`config.mk`:
```
export PLATFORM = asap7
export DESIGN_NAME = branch_resolve_unit
export DESIGN_NICKNAME = d
export VERILOG_FILES = /design/src/rtl/branch_resolve_unit.sv
export SDC_FILE = /design/constraint.sdc
export NUM_CORES = 1
export LEC_CHECK = 0
export BUFFER_PORTS_ARGS = -buffer_cell BUFx2_ASAP7_75t_R
export CELL_PAD_IN_SITES_DETAIL_PLACEMENT = 1
export CELL_PAD_IN_SITES_GLOBAL_PLACEMENT = 1
export CORE_MARGIN = 1
export CORE_UTILIZATION = 45
export CORNER = TC
export CTS_CLUSTER_DIAMETER = 5
export DETAILED_ROUTE_END_ITERATION = 8
export PLACE_DENSITY_LB_ADDON = 0.1
export SYNTH_ARGS = -nofsm -noshare
export SYNTH_HDL_FRONTEND = slang
export SYNTH_SLANG_ARGS = --single-unit
```
`constraint.sdc`:
```
# times in ps, capacitances in fF
create_clock -name clk -period 655 [get_ports clk]
set_input_delay 32.75 -clock clk [delete_from_list [all_inputs] [get_ports clk]]
set_output_delay 32.75 -clock clk [all_outputs]
set_load 0.5 [all_outputs]
```
`src/rtl/branch_resolve_unit.sv`:
```
// Branch/jump resolution at the EX/MEM boundary.
// Computes the actual outcome and target of a branch, jal or jalr. It compares
// them against the prediction carried down the pipe and registers the MEM-stage
// update bus for instruction fetch. On a mispredict it raises PCSrc/flush for one
// cycle and then ignores FLUSH_DEPTH non-stall EX cycles, which hold wrong-path
// work. It also keeps saturating resolved-branch and mispredict counters.
//
// Ports:
//   clk, rst            clock (rising edge), synchronous active-low reset
//   stall               pipeline hold; EX inputs are re-presented afterwards
//   ex_*                EX-stage instruction class, operands and carried prediction
//   mem_pc, t_addr      PC and actual target of the last resolved instruction
//   mem_is_taken        actual direction of the last resolved instruction
//   mem_update          one-cycle strobe for the BHT/BTB update
//   PCSrc, flush        one-cycle mispredict redirect / pipeline kill
//   redirect_pc         correct next PC of the last resolved instruction
//   br_count, mp_count  saturating resolved-branch and mispredict counters
module branch_resolve_unit #(
  parameter int unsigned FLUSH_DEPTH = 2
) (
  input  logic        clk,
  input  logic        rst,
  input  logic        stall,
  input  logic        ex_valid,
  input  logic        ex_is_branch,
  input  logic        ex_is_jal,
  input  logic        ex_is_jalr,
  input  logic [2:0]  ex_funct3,
  input  logic [31:0] ex_pc,
  input  logic [31:0] ex_rs1,
  input  logic [31:0] ex_rs2,
  input  logic [31:0] ex_imm,
  input  logic        ex_pred_taken,
  input  logic [31:0] ex_pred_target,
  output logic [31:0] mem_pc,
  output logic [31:0] t_addr,
  output logic        mem_is_taken,
  output logic        mem_update,
  output logic        PCSrc,
  output logic [31:0] redirect_pc,
  output logic        flush,
  output logic [31:0] br_count,
  output logic [31:0] mp_count
);

  typedef enum logic [0:0] {StIdle, StShadow} state_e;

  state_e      state_q, state_d;
  logic [2:0]  sc_q, sc_d;
  logic [31:0] mem_pc_q, t_addr_q, redirect_pc_q, br_count_q, mp_count_q;
  logic        taken_q, update_q, pcsrc_q;

  logic        br_legal, has_class, br_taken, taken, mispredict, capture;
  logic [31:0] target, next_redirect;

  // funct3 010/011 carry no branch condition and are dropped entirely.
  assign br_legal  = ex_is_branch && (ex_funct3[2:1] != 2'b01);
  assign has_class = ex_is_jalr || ex_is_jal || br_legal;

  always_comb begin
    br_taken = 1'b0;
    case (ex_funct3)
      3'b000:  br_taken = (ex_rs1 == ex_rs2);
      3'b001:  br_taken = (ex_rs1 != ex_rs2);
      3'b100:  br_taken = ($signed(ex_rs1) <  $signed(ex_rs2));
      3'b101:  br_taken = ($signed(ex_rs1) >= $signed(ex_rs2));
      3'b110:  br_taken = (ex_rs1 <  ex_rs2);
      3'b111:  br_taken = (ex_rs1 >= ex_rs2);
      default: br_taken = 1'b0;
    endcase
  end

  // jalr wins over jal and branch; jalr clears bit 0 of its target.
  assign target        = ex_is_jalr ? ((ex_rs1 + ex_imm) & 32'hFFFF_FFFE) : (ex_pc + ex_imm);
  assign taken         = (ex_is_jalr || ex_is_jal) ? 1'b1 : br_taken;
  assign mispredict    = (taken != ex_pred_taken) ||
                         (taken && ex_pred_taken && (ex_pred_target != target));
  assign next_redirect = taken ? target : (ex_pc + 32'd4);
  assign capture       = ex_valid && has_class && !stall && (state_q == StIdle);

  always_comb begin
    state_d = state_q;
    sc_d    = sc_q;
    case (state_q)
      StIdle: begin
        if (capture && mispredict) begin
          state_d = StShadow;
          sc_d    = 3'(FLUSH_DEPTH);
        end
      end
      StShadow: begin
        // The PCSrc cycle is the first shadow cycle; leave after the last one.
        if (!stall) begin
          if (sc_q == 3'd1) begin
            state_d = StIdle;
            sc_d    = 3'd0;
          end else begin
            sc_d = sc_q - 3'd1;
          end
        end
      end
      default: begin
        state_d = StIdle;
        sc_d    = 3'd0;
      end
    endcase
  end

  always_ff @(posedge clk) begin
    if (!rst) begin
      state_q       <= StIdle;
      sc_q          <= 3'd0;
      mem_pc_q      <= 32'd0;
      t_addr_q      <= 32'd0;
      redirect_pc_q <= 32'd0;
      taken_q       <= 1'b0;
      update_q      <= 1'b0;
      pcsrc_q       <= 1'b0;
      br_count_q    <= 32'd0;
      mp_count_q    <= 32'd0;
    end else begin
      state_q  <= state_d;
      sc_q     <= sc_d;
      update_q <= capture;
      pcsrc_q  <= capture && mispredict;
      if (capture) begin
        mem_pc_q      <= ex_pc;
        t_addr_q      <= target;
        redirect_pc_q <= next_redirect;
        taken_q       <= taken;
        if (br_count_q != 32'hFFFF_FFFF) br_count_q <= br_count_q + 32'd1;
        if (mispredict && (mp_count_q != 32'hFFFF_FFFF)) mp_count_q <= mp_count_q + 32'd1;
      end
    end
  end

  assign mem_pc       = mem_pc_q;
  assign t_addr       = t_addr_q;
  assign mem_is_taken = taken_q;
  assign mem_update   = update_q;
  assign PCSrc        = pcsrc_q;
  assign flush        = pcsrc_q;
  assign redirect_pc  = redirect_pc_q;
  assign br_count     = br_count_q;
  assign mp_count     = mp_count_q;

endmodule

```
# --- Word level (Yosys, flattened, before mapping) ---
# Index checks and enable logic that the tools add are counted.
# W data, S select, Z words.
word_totals:
  out_inout_bits: 164
  in_bits: 171
  wordCells: 64
  reg_bits: 167
classes:
  add_sub_neg: 6
  n_reduce_logical: 16
  muxes: 12
  n_bitwise: 1
  order_cmp: 4
  eq_ne: 15
ops:
  columns: ["cell", "n"]
  rows:
  - ["$add A32 B1 Y32 const B", 2]
  - ["$add A32 B32 Y32", 2]
  - ["$ge A32 B32 Y1", 2]
  - ["$lt A32 B32 Y1", 2]
  - ["$mux W32", 2]
  - ["$ne A32 B32 Y1", 2]
  - ["$ne A32 B32 Y1 const B", 2]
  - ["$add A32 B3 Y32 const B", 1]
  - ["$eq A32 B32 Y1", 1]
  - ["$eq A3 B3 Y1 const B", 4]
  - ["$mux W3", 3]
  - ["$logic_and A1 B1 Y1", 8]
  - ["$eq A3 B1 Y1 const B", 2]
  - ["$pmux W1 S6", 1]
  - ["$pmux W3 S2", 1]
  - ["$reduce_and A2 Y1", 3]
  - ["$mux W1", 4]
  - ["$ne A2 B1 Y1 const B", 2]
  - ["$logic_not A3 Y1", 1]
  - ["$logic_or A1 B1 Y1", 3]
  - ["$sub A3 B1 Y3 const B", 1]
  - ["$ne A2 B2 Y1 const B", 1]
  - ["$pmux W1 S2", 1]
  - ["$logic_not A1 Y1", 1]
  - ["2 further kinds", 2]

# --- Depth between registers and ports, before layout ---
# Gate-level depths: netlist of the first run.
depth:
  ltp_word: 9
  ltp_mapped: 18
  depth_no_buf: 15

# --- Worst setup path before layout of the first run ---
# Ideal clock, no wire load.
synth_timing:
  kind: "flip-flop to flip-flop"
  from: "reg mp_count_q[3], in the netlist mp_count[3]"
  to: "reg mp_count_q[2], in the netlist mp_count[2]"
  slack_ps: 48.6
  period_less_slack_ps: 606.4
  t_required_ps: 634.8
  t_arrival_ps: 586.2
  path_stages_with_launch: 15
  setup_ps: 20.2
  cell_sequence: "DFFHQNx1 > OR5x1 > OR4x1 > OR4x1 > OR3x1 > OR2x2 > OR4x1 > OR3x1 > OR3x1 > OR4x1 > OR2x2 > BUFx2 > AND3x1 > NAND3x1 > AND3x2"
synth_between:
  elab_chain_cells: 3
synth_lines:
  columns: ["element", "line", "rtl"]
  rows:
  - ["start: declaration", "50", "logic [31:0] mem_pc_q, t_addr_q, redirect_pc_q, br_count_q, mp_count_q;"]
  - ["start signal: assignment", "132", "if (mispredict && (mp_count_q != 32'hFFFF_FFFF)) mp_count_q <= mp_count_q + 32'd1;"]
  - ["$ne A32 B32 Y1", "132", null]
  - ["$logic_and A1 B1 Y1", "132", null]
  - ["$reduce_and A2 Y1 (no source line)", null, null]
# Every way passes these cells.
# A chain may end at the register's enable or synchronous reset.

# --- Final worst setup path of the first run ---
layout_timing:
  from: "reg mp_count_q[3], in the netlist mp_count[3]"
  to: "reg mp_count_q[21], in the netlist mp_count[21]"
layout_between:
  elab_chain_cells: 3
layout_lines:
  columns: ["element"]
  rows:
  - ["branches (longest 3 deep; another with $add A32 B1 Y32)"]
# Parallel ways; which one is timed is not known.

==> impl_metrics.env, run 1 <==
export IMPL_status="completed"
export IMPL_grt_max_degree=114
export IMPL_worstPathMaxFanout=15
export IMPL_max_slew_worst_pin_slew_ps=244.0
export IMPL_final_max_slew_viol_count=0
export IMPL_ys_types=43
export IMPL_fin_util=0.5126
export IMPL_drc=0
export IMPL_rsz0062_at_grt="false"
export IMPL_finClkSkew_ps=7.671
export IMPL_drtIter0Drc=305
export IMPL_gp_congestion=0.5993
export IMPL_routed_wl_um=7139
export IMPL_rr_startpoint="mp_count[3]"
export IMPL_wl_per_cell_um=2.797
export IMPL_powerDensity_mw_per_mm2=4128
export IMPL_synth_top_flop_cell="DFFHQNx1"
export IMPL_fmax_mhz=1597
export IMPL_cp_arrival_ps=697
export IMPL_grt_pass1_wl_um=10580
export IMPL_syn_area_um2=247.5
export IMPL_vias_per_cell=8.066
export IMPL_synth_seq_cells=167
export IMPL_die_area_um2=647.7
export IMPL_place_area_um2=269.6
export IMPL_hold_path_class="in2reg"
export IMPL_fin_total_pwr_mw=1.149
export IMPL_crit_path_start_kind="register"
export IMPL_ctsRootBufferMaster="BUFx8"
export IMPL_setup_violations=0
export IMPL_post_cts_setup_buffers=0
export IMPL_m3WireLength_um=3386
export IMPL_syn_nets=2286
export IMPL_drt_m2_wl_um=2802
export IMPL_dp_hpwl_um=5858
export IMPL_drv_cap=0
export IMPL_required_ps=725
export IMPL_combPwrFrac=0.369
export IMPL_rows=86
export IMPL_ys_seq_area_frac=0.1968
export IMPL_path_clk_slew_ps=13
export IMPL_ff2ff_setup_slack_ps=29
export IMPL_synthToLayoutAreaGrowth_pct=12.47
export IMPL_hold_slack_ps=5.732
export IMPL_num_io_pins=335
export IMPL_internal_power_mw=0.7928
export IMPL_fp_dieW_um=25.45
export IMPL_min_to="PCSrc"
export IMPL_start_util=0.4558
export IMPL_ctsHtreeMaxLevel=4
export IMPL_ir_worst_vdd_mv=2.255
export IMPL_power_frac_seq=0.289
export IMPL_cts_buffer_depth=2
export IMPL_p_leak_nw=243.3
export IMPL_numCtsBuffers=17
export IMPL_clk_latency_ps=81
export IMPL_dr_pass1_iters=4
export IMPL_timing_final_crit_share=0.9562
export IMPL_dr_wl_m4_um=622
export IMPL_async_flop_share=0
export IMPL_clock_sinks=167
export IMPL_clkPwrFrac=0.342
export IMPL_hp_start="rst"
export IMPL_reg2reg_to="mp_count[21]"
export IMPL_core_area_um2=542.9
export IMPL_max_slew_margin_rel=0.2374
export IMPL_yosys_warnings=1
export IMPL_cts_resized=0
export IMPL_finalCriticalPeriod_ps=626.3
export IMPL_synth_cells=2113
export IMPL_io_buffers=334
export IMPL_n_fill_cell=3960
export IMPL_cts_tree="done"
export IMPL_stdcell_area_um2=278.3
export IMPL_grt_overflow=0
export IMPL_diodes=0
export IMPL_power_switching_mw=0.3559
export IMPL_final_net_count=2540
export IMPL_hold_viol=0
export IMPL_grt_pass1_vias=19155
export IMPL_fp_dieH_um=25.45
export IMPL_crit_type="reg2reg"
export IMPL_switching_share=0.3097
export IMPL_whs_path_depth=2
export IMPL_drtAntennaViolNets=0
export IMPL_grt_util_all_layers=0.1292
export IMPL_end_kind="register"
export IMPL_drive_gt1_frac=0.4882
export IMPL_vias=20584
export IMPL_rr_worst_depth=13
export IMPL_avgSynthCellArea_um2=0.1171
-- worst max-delay path by stage --
| stage | startpoint | to | slack, ps | cells after the start |
|---|---|---|---|---|
| global placement | ex_imm[0] | mp_count[20] | 3 | 17 |
| detailed placement | ex_imm[0] | mp_count[18] | -2 | 17 |
| global route | mp_count[3] | mp_count[21] | 18 | 13 |
| finish | mp_count[3] | mp_count[21] | 29 | 13 |
| CTS | mp_count[3] | mp_count[21] | 36 | 13 |
| floorplan | mp_count[3] | mp_count[2] | 49 | 14 |
-- power by group through the flow --
stage                     logic, mW  clock network (mW)  registers, mW
after floorplan               0.339                   0          0.339
after global placement        0.419                   0          0.340
after detailed placement      0.423                   0          0.340
after CTS                     0.424               0.396          0.332
after global routing          0.442               0.405          0.332
final                         0.424               0.393          0.331
-- per-layer routing --
metal / part of all wire / global-route usage / vias to the layer above
M3: 0.47 / 0.2616 / 1039
M6: 0 / 0 / 2
M4: 0.087 / 0.02724 / 212
M5: 0.046 / 0.04130 / 2
M1: - / - / 7896
M7: 0 / 0 / -
M2: 0.39 / 0.2975 / 11433
-- synthesized netlist by cell type, types with 5 or more instances --
cell      count  area, um2
INVx1       256      11.20
AND3x1       94      8.223
OR5x1        18      2.100
AO221x1      27      3.937
NOR3x1       19      3.047
AND2x2      163      14.26
AO32x1       20      2.333
OR2x2        81      7.086
OR4x1        31      3.164
MAJx2        42      5.511
OA211x2     148      17.26
XNOR2x2     124      19.89
NOR2x1       44      3.849
AOI21x1      37      4.316
AO21x1      140      12.25
AO211x2      11      2.566
XOR2x2      101      16.20
NAND2x1     112      9.798
OA31x2        6      1.312
OR3x1        74      6.474
NAND3x1       7      1.123
AO31x2       14      3.266
BUFx2       130      9.477
AOI211x1     23      4.024
DFFHQNx1    167      48.70
AND5x1       28      3.266
OA21x2       53      5.409
OAI21x1      38      4.432
AO22x1       12      1.575
AND4x1       60      6.124
BUFx6f        5     0.7290
-- state kept, by name, indices dropped and copies added, names as in the netlist --
register and flops:
PCSrc 1, br_count 32, mem_is_taken 1, mem_pc 32, mem_update 1, mp_count 32
redirect_pc 32, sc_q 3, state_q 1, t_addr 32
-- cell type report --
class	count	area, um2	share of cell area
Clock buffer	25	7.567	0.02719
Clock inverter	7	0.9477	0.003405
Inverter	256	11.21	0.04028
Multi-Input combinational cell	1548	176.5	0.6342
Sequential cell	167	48.70	0.1750
Tap cell	172	5.016	0.01802
Timing Repair Buffer	377	28.37	0.1019
-- repair_timing --
item / 4_1_cts / 5_1_grt
setup endpoints to repair: 0 / 0
hold buffers: 3 / 0
endpoints found under the hold margin: 3 / 0
-- cells in the final DEF (no fill, tap or decap), drive strengths merged, types with 6 or more instances in the layout --
| cell | n |
|---|---|
| AO31 | 14 |
| AO211 | 11 |
| NOR2 | 44 |
| AOI211 | 23 |
| INV | 262 |
| AO32 | 20 |
| AND2 | 163 |
| OA31 | 6 |
| AOI21 | 37 |
| OR4 | 31 |
| XNOR2 | 125 |
| AO221 | 27 |
| AND3 | 95 |
| OA211 | 148 |
| AO21 | 140 |
| BUF | 402 |
| MAJ | 42 |
| OAI21 | 38 |
| NAND3 | 7 |
| OA21 | 53 |
| DFFHQN | 167 |
| AND4 | 60 |
| XOR2 | 101 |
| OR3 | 74 |
| OR2 | 81 |
| OR5 | 18 |
| AO22 | 12 |
| NOR3 | 19 |
| AND5 | 28 |
| NAND2 | 112 |
-- through the flow --
| stage | cells | worst slack (ps) | setup TNS [ps] |
|---|---|---|---|
| after floorplan | 2113 | 48.62 | 0 |
| after global placement | 2517 | 2.607 | 0 |
| after detailed placement | 2517 | -1.522 | -4.686 |
| after CTS | 2552 | 35.50 | 0 |
| after global routing | 2552 | 18.18 | 0 |
| final | 2552 | 28.68 | 0 |
-- worst max-delay path: stages (launching register included) --
cell and delay (ps):
DFFHQNx1 61, OR5x1 62, OR4x1 46, OR4x1 42, OR3x1 37, OR2x2 33
OR4x1 44, OR3x1 40, OR3x1 40, OR4x1 48, OR2x2 48, AND2x2 50
AO31x2 28, OA211x2 34
-- cells by family (layout without fill, tap and decap cells) --
logic type                 count (synthesis)  after routing  share of synthesized area
AOI/OAI and AO/OA                        546            546                     0.2656
DFF                                      167            167                     0.1968
xor gates and xnor gates                 226            226                     0.1465
buffers and inverters                    398            665                    0.08991
and+or+nand+nor                          732            732                     0.2773
adders and majority gates                 44             44                    0.02392
Note: power is estimated with default switching activity, not from simulation.
==> inputs of run 2 (changes only) <==
--- a/config.mk
+++ b/config.mk
@@ -9,7 +9,7 @@
 export CELL_PAD_IN_SITES_DETAIL_PLACEMENT = 1
 export CELL_PAD_IN_SITES_GLOBAL_PLACEMENT = 1
 export CORE_MARGIN = 1
-export CORE_UTILIZATION = 45
+export CORE_UTILIZATION = 41
 export CORNER = TC
 export CTS_CLUSTER_DIAMETER = 5
 export DETAILED_ROUTE_END_ITERATION = 8
==> constraint.sdc (replaced) <==
# times in ps, capacitances in fF
create_clock -name clk -period 560 [get_ports clk]
set_input_delay 28 -clock clk [delete_from_list [all_inputs] [get_ports clk]]
set_output_delay 28 -clock clk [all_outputs]
set_load 0.5 [all_outputs]
==> impl_metrics.env, run 2 (synthesis results as in run 1) <==
export IMPL_dr_pass1_iters=4
export IMPL_gp_congestion=0.5978
export IMPL_grt_pass1_vias=20666
export IMPL_fp_dieW_um=26.57
export IMPL_ir_worst_vdd_mv=2.645
export IMPL_grt_overflow=0
export IMPL_drc=0
export IMPL_rr_worst_depth=14
export IMPL_status="finished, violations left"
export IMPL_num_io_pins=335
export IMPL_dp_cells=2813
export IMPL_vias=22022
export IMPL_ctsHtreeMaxLevel=4
export IMPL_final_max_slew_viol_count=0
export IMPL_powerDensity_mw_per_mm2=4542
export IMPL_finClkSkew_ps=9.340
export IMPL_core_area_um2=595.7
export IMPL_drv_cap=0
export IMPL_cts_buffer_depth=2
export IMPL_clock_sinks=167
export IMPL_required_ps=631
export IMPL_start_util=0.4154
export IMPL_crit_path_start_kind="register"
export IMPL_cp_arrival_ps=636
export IMPL_fin_ws_ps=-4.522
export IMPL_finalCriticalPeriod_ps=564.5
export IMPL_worstPathMaxFanout=5
export IMPL_max_slew_margin_rel=0.3180
export IMPL_ctsRootBufferMaster="BUFx8"
export IMPL_totalNegativeSetupSlack_ps=-32.10
export IMPL_rsz0062_at_grt="true"
export IMPL_routed_wl_um=7608
export IMPL_drtIter0Drc=400
export IMPL_setup_violations=14
export IMPL_p_leak_nw=280.6
export IMPL_clk_latency_ps=82
export IMPL_timing_final_crit_share=1.008
export IMPL_rows=90
export IMPL_layout_commonest_cell="BUFx2"
export IMPL_hold_path_class="in2reg"
export IMPL_wl_per_cell_um=2.666
export IMPL_final_cell_mix="BUFx2 (337), BUFx3 (316), INVx1 (255), DFFHQNx1 (167), AND2x2 (162)"
export IMPL_ff2ff_setup_slack_ps=-5
export IMPL_die_area_um2=705.8
export IMPL_whs_path_depth=3
export IMPL_final_net_count=2835
export IMPL_multiInputGateArea_um2=177.1
export IMPL_synthToLayoutAreaGrowth_pct=23.20
export IMPL_fmax_mhz=1771
export IMPL_n_fill_cell=4315
export IMPL_fp_dieH_um=26.57
export IMPL_grt_util_all_layers=0.1253
export IMPL_stdcell_count=2854
export IMPL_diodes=0
export IMPL_regArea_um2=48.70
export IMPL_drive_gt1_frac=0.5479
export IMPL_vias_per_cell=7.716
export IMPL_cts_tree="done"
export IMPL_path_clk_slew_ps=13
export IMPL_grt_max_degree=114
export IMPL_max_slew_worst_pin_slew_ps=218.2
export IMPL_hold_viol=0
export IMPL_drtAntennaViolNets=0
export IMPL_end_kind="register"
export IMPL_io_buffers=334
export IMPL_dp_hpwl_um=6324
export IMPL_crit_type="reg2reg"
export IMPL_violations="negative setup slack"
export IMPL_numCtsBuffers=17
export IMPL_grt_pass1_wl_um=11250
-- run 2: cell count changes in the layout (fill, tap and decap cells not counted), moves of 3 or more --
cell and change:
BUFx6f +16, BUFx3 +279, AO21x1 -3, AO21x2 +3
-- run 2: timing repair --
action | in CTS | in global routing
hold endpoints to repair | 7 | 0
setup endpoints to repair | 30 | 29
hold buffers | 2 | 0
pin swaps | 4 | 14
cloned | 0 | 2
setup buffers | 3 | 3
gates resized for setup | 1 | 6
-- run 2: layout make-up --
| type | instances | area share |
|---|---|---|
| clock buffers | 24 | 0.02248 |
| well taps | 180 | 0.01722 |
| clock inverters | 7 | 0.002104 |
| multi-input cells | 1548 | 0.5808 |
| repair buffers | 672 | 0.1809 |
| flip-flops and latches | 167 | 0.1597 |
| inverters | 256 | 0.03678 |
-- run 2: worst max-delay path, cell delays in order (launching register included) --
cell	delay (ps)
DFFHQNx1	54
OR5x1	55
OR4x1	47
OR4x1	42
OR3x1	35
OR2x2	28
OR4x1	42
OR3x1	35
OR3x1	35
OR4x1	41
OR2x2	33
BUFx3	26
AND5x1	28
AO21x1	20
OA211x2	34
-- run 2: power by group --
group | internal (mW) | switching [mW] | total, mW
Combinational | 0.312 | 0.262 | 0.575
Clock | 0.265 | 0.157 | 0.422
Sequential | 0.380 | 0.00767 | 0.388
-- run 2: stage by stage --
stage            util  total power [mW]  hold slack, ps  setup WS (ps)  cell area, um2
4_1_cts        0.5104             1.388          0.7665          1.288           304.0
2_1_floorplan       -            0.7954           38.41         -22.92           248.5
5_1_grt        0.5117             1.422           1.791         -14.68           304.9
6_report       0.5117             1.385           2.413         -4.522           304.9
3_5_place_dp   0.4971            0.9701           57.29         -79.20           296.1
3_3_place_gp   0.4971            0.9652           56.24         -72.16           296.1
-- run 2: path summary, 6_finish.rpt --
check               start              to
min reg2reg  mp_count[13]    mp_count[13]
max           mp_count[4]    mp_count[14]
min              ex_pc[1]  redirect_pc[1]
max reg2reg   mp_count[4]    mp_count[14]
-- run 2: metal layers --
metal	routed length [um]	GRT usage
M3	3579	0.2512
M4	642	0.02713
M5	245	0.02868
M7	0	0
M6	0	0
M2	3139	0.3003
==> inputs of run 3 (changes only) <==
--- a/config.mk
+++ b/config.mk
@@ -9,7 +9,7 @@
 export CELL_PAD_IN_SITES_DETAIL_PLACEMENT = 1
 export CELL_PAD_IN_SITES_GLOBAL_PLACEMENT = 1
 export CORE_MARGIN = 1
-export CORE_UTILIZATION = 41
+export CORE_UTILIZATION = 30
 export CORNER = TC
 export CTS_CLUSTER_DIAMETER = 5
 export DETAILED_ROUTE_END_ITERATION = 8
==> impl_metrics.env, run 3 (synthesis results as in run 1) <==
export IMPL_max_slew_margin_rel=0.2989
export IMPL_vias=22086
export IMPL_wl_per_cell_um=2.763
export IMPL_fp_dieH_um=30.72
export IMPL_stdcell_area_um2=314.3
export IMPL_num_io_pins=335
export IMPL_diodes=0
export IMPL_power_frac_seq=0.265
export IMPL_violations="negative setup slack"
export IMPL_synthToLayoutAreaGrowth_pct=27.03
export IMPL_hold_viol=0
export IMPL_rows=106
export IMPL_drv_cap=0
export IMPL_worstPathMaxFanout=7
export IMPL_finalCriticalPeriod_ps=563.1
export IMPL_core_area_um2=820.7
export IMPL_start_util=0.3015
export IMPL_fin_total_pwr_mw=1.462
export IMPL_ir_worst_vdd_mv=2.344
export IMPL_fp_dieW_um=30.72
export IMPL_die_area_um2=943.7
export IMPL_routed_wl_um=8257
export IMPL_switching_share=0.3071
export IMPL_fin_ws_ps=-3.115
export IMPL_path_clk_slew_ps=16
export IMPL_timing_final_crit_share=1.006
export IMPL_crit_type="reg2reg"
export IMPL_grt_pass1_vias=20880
export IMPL_regArea_um2=48.70
export IMPL_drc=0
export IMPL_io_buffers=334
export IMPL_crit_path_start_kind="register"
export IMPL_powerDensity_mw_per_mm2=4650
export IMPL_gp_congestion=0.5951
export IMPL_m3WireLength_um=3747
export IMPL_status="finished, violations left"
export IMPL_final_max_slew_viol_count=0
export IMPL_rsz0062_at_grt="true"
export IMPL_post_place_ws_ps=-71.81
export IMPL_cts_buffer_depth=2
export IMPL_drive_gt1_frac=0.5569
export IMPL_multiInputGateArea_um2=177.3
export IMPL_drtAntennaViolNets=0
export IMPL_dr_wl_m4_um=561
export IMPL_grt_pass1_wl_um=11980
export IMPL_clk_latency_ps=82
export IMPL_final_net_count=2882
export IMPL_fmax_mhz=1776
export IMPL_max_slew_worst_pin_slew_ps=224.4
export IMPL_grt_util_all_layers=0.1027
export IMPL_n_fill_cell=5235
export IMPL_final_cell_mix="BUFx3 (354), BUFx2 (335), INVx1 (254), DFFHQNx1 (167), AND2x2 (162)"
export IMPL_cp_arrival_ps=634
export IMPL_vias_per_cell=7.392
export IMPL_dp_hpwl_um=7012
export IMPL_place_area_um2=303.3
export IMPL_finClkSkew_ps=7.878
export IMPL_p_leak_nw=289.9
export IMPL_end_kind="register"
export IMPL_clkPwrFrac=0.332
export IMPL_hold_path_class="in2reg"
export IMPL_drtIter0Drc=403
export IMPL_setup_violations=3
export IMPL_drt_m2_wl_um=3622
export IMPL_totalNegativeSetupSlack_ps=-4.120
export IMPL_clock_sinks=167
export IMPL_dr_pass1_iters=4
export IMPL_grt_overflow=0
export IMPL_layout_commonest_cell="BUFx3"
export IMPL_ctsHtreeMaxLevel=4
export IMPL_numCtsBuffers=17
export IMPL_combPwrFrac=0.403
export IMPL_power_switching_mw=0.4489
export IMPL_grt_max_degree=113
export IMPL_hold_slack_ps=10.69
export IMPL_required_ps=631
export IMPL_internal_power_mw=1.012
export IMPL_cts_tree="done"
export IMPL_ctsRootBufferMaster="BUFx8"
==> run 3: cell types whose count changed in the layout (fill, tap and decap cells not counted), sizes merged <==
cell,previous run,this run
CKINVDC,0,4
BUF,696,743
INV,263,260
==> run 3: worst max-delay path, cell delays in order (launching register included) <==
cell      delay (ps)
DFFHQNx1          53
OR5x1             54
OR4x1             44
OR4x1             42
OR3x1             35
OR2x2             27
OR4x1             42
OR3x1             35
OR3x1             35
OR4x1             38
OR2x2             31
BUFx6f            24
BUFx6f            20
AND4x1            17
AO21x1            19
OA211x2           34
==> run 3: final timing paths <==
kind | start | endpoint | slack, ps | depth (start not counted)
max | mp_count[2] | mp_count[20] | -3 | 15
min | ex_pc[31] | mem_pc[31] | 11 | 3
max reg2reg | mp_count[2] | mp_count[20] | -3 | 15
min reg2reg | br_count[31] | br_count[31] | 57 | 1
==> run 3: power by group through the flow <==
| stage | sequential, mW | clock [mW] | combinational (mW) |
|---|---|---|---|
| global placement | 0.398 | 0 | 0.586 |
| floorplan | 0.397 | 0 | 0.398 |
| CTS | 0.388 | 0.491 | 0.592 |
| finish | 0.387 | 0.485 | 0.589 |
| detailed placement | 0.398 | 0 | 0.590 |
| global route | 0.388 | 0.502 | 0.616 |
==> run 3: metal layers <==
metal	GRT usage	share of wire	vias to the layer above
M7	0	0	-
M6	0	0	0
M5	0.02818	0.039	0
M4	0.02132	0.068	191
M3	0.1985	0.45	952
M2	0.2522	0.44	12366
M1	-	-	8577
==> run 3: layout make-up <==
type	count	area share
flip-flops and latches	167	0.1549
multi-input cells	1548	0.5642
repair buffers	719	0.1900
well taps	266	0.02468
clock buffers	24	0.02486
clock inverters	8	0.005613
inverters	256	0.03572
==> run 3: timing repair <==
item	4_1_cts	5_1_grt
gates cloned	1	0
resized for setup	7	3
pin swaps	13	5
endpoints found under the hold margin	2	0
endpoints found under the setup margin	30	33
hold buffers	2	0
setup buffers	2	3
==> run 3: per-stage QoR <==
stage | cells | utilization
after floorplan | 2113 | -
after global placement | 2948 | 0.3696
after detailed placement | 2948 | 0.3696
after CTS | 2985 | 0.3826
after global routing | 2988 | 0.3830
final | 2988 | 0.3830
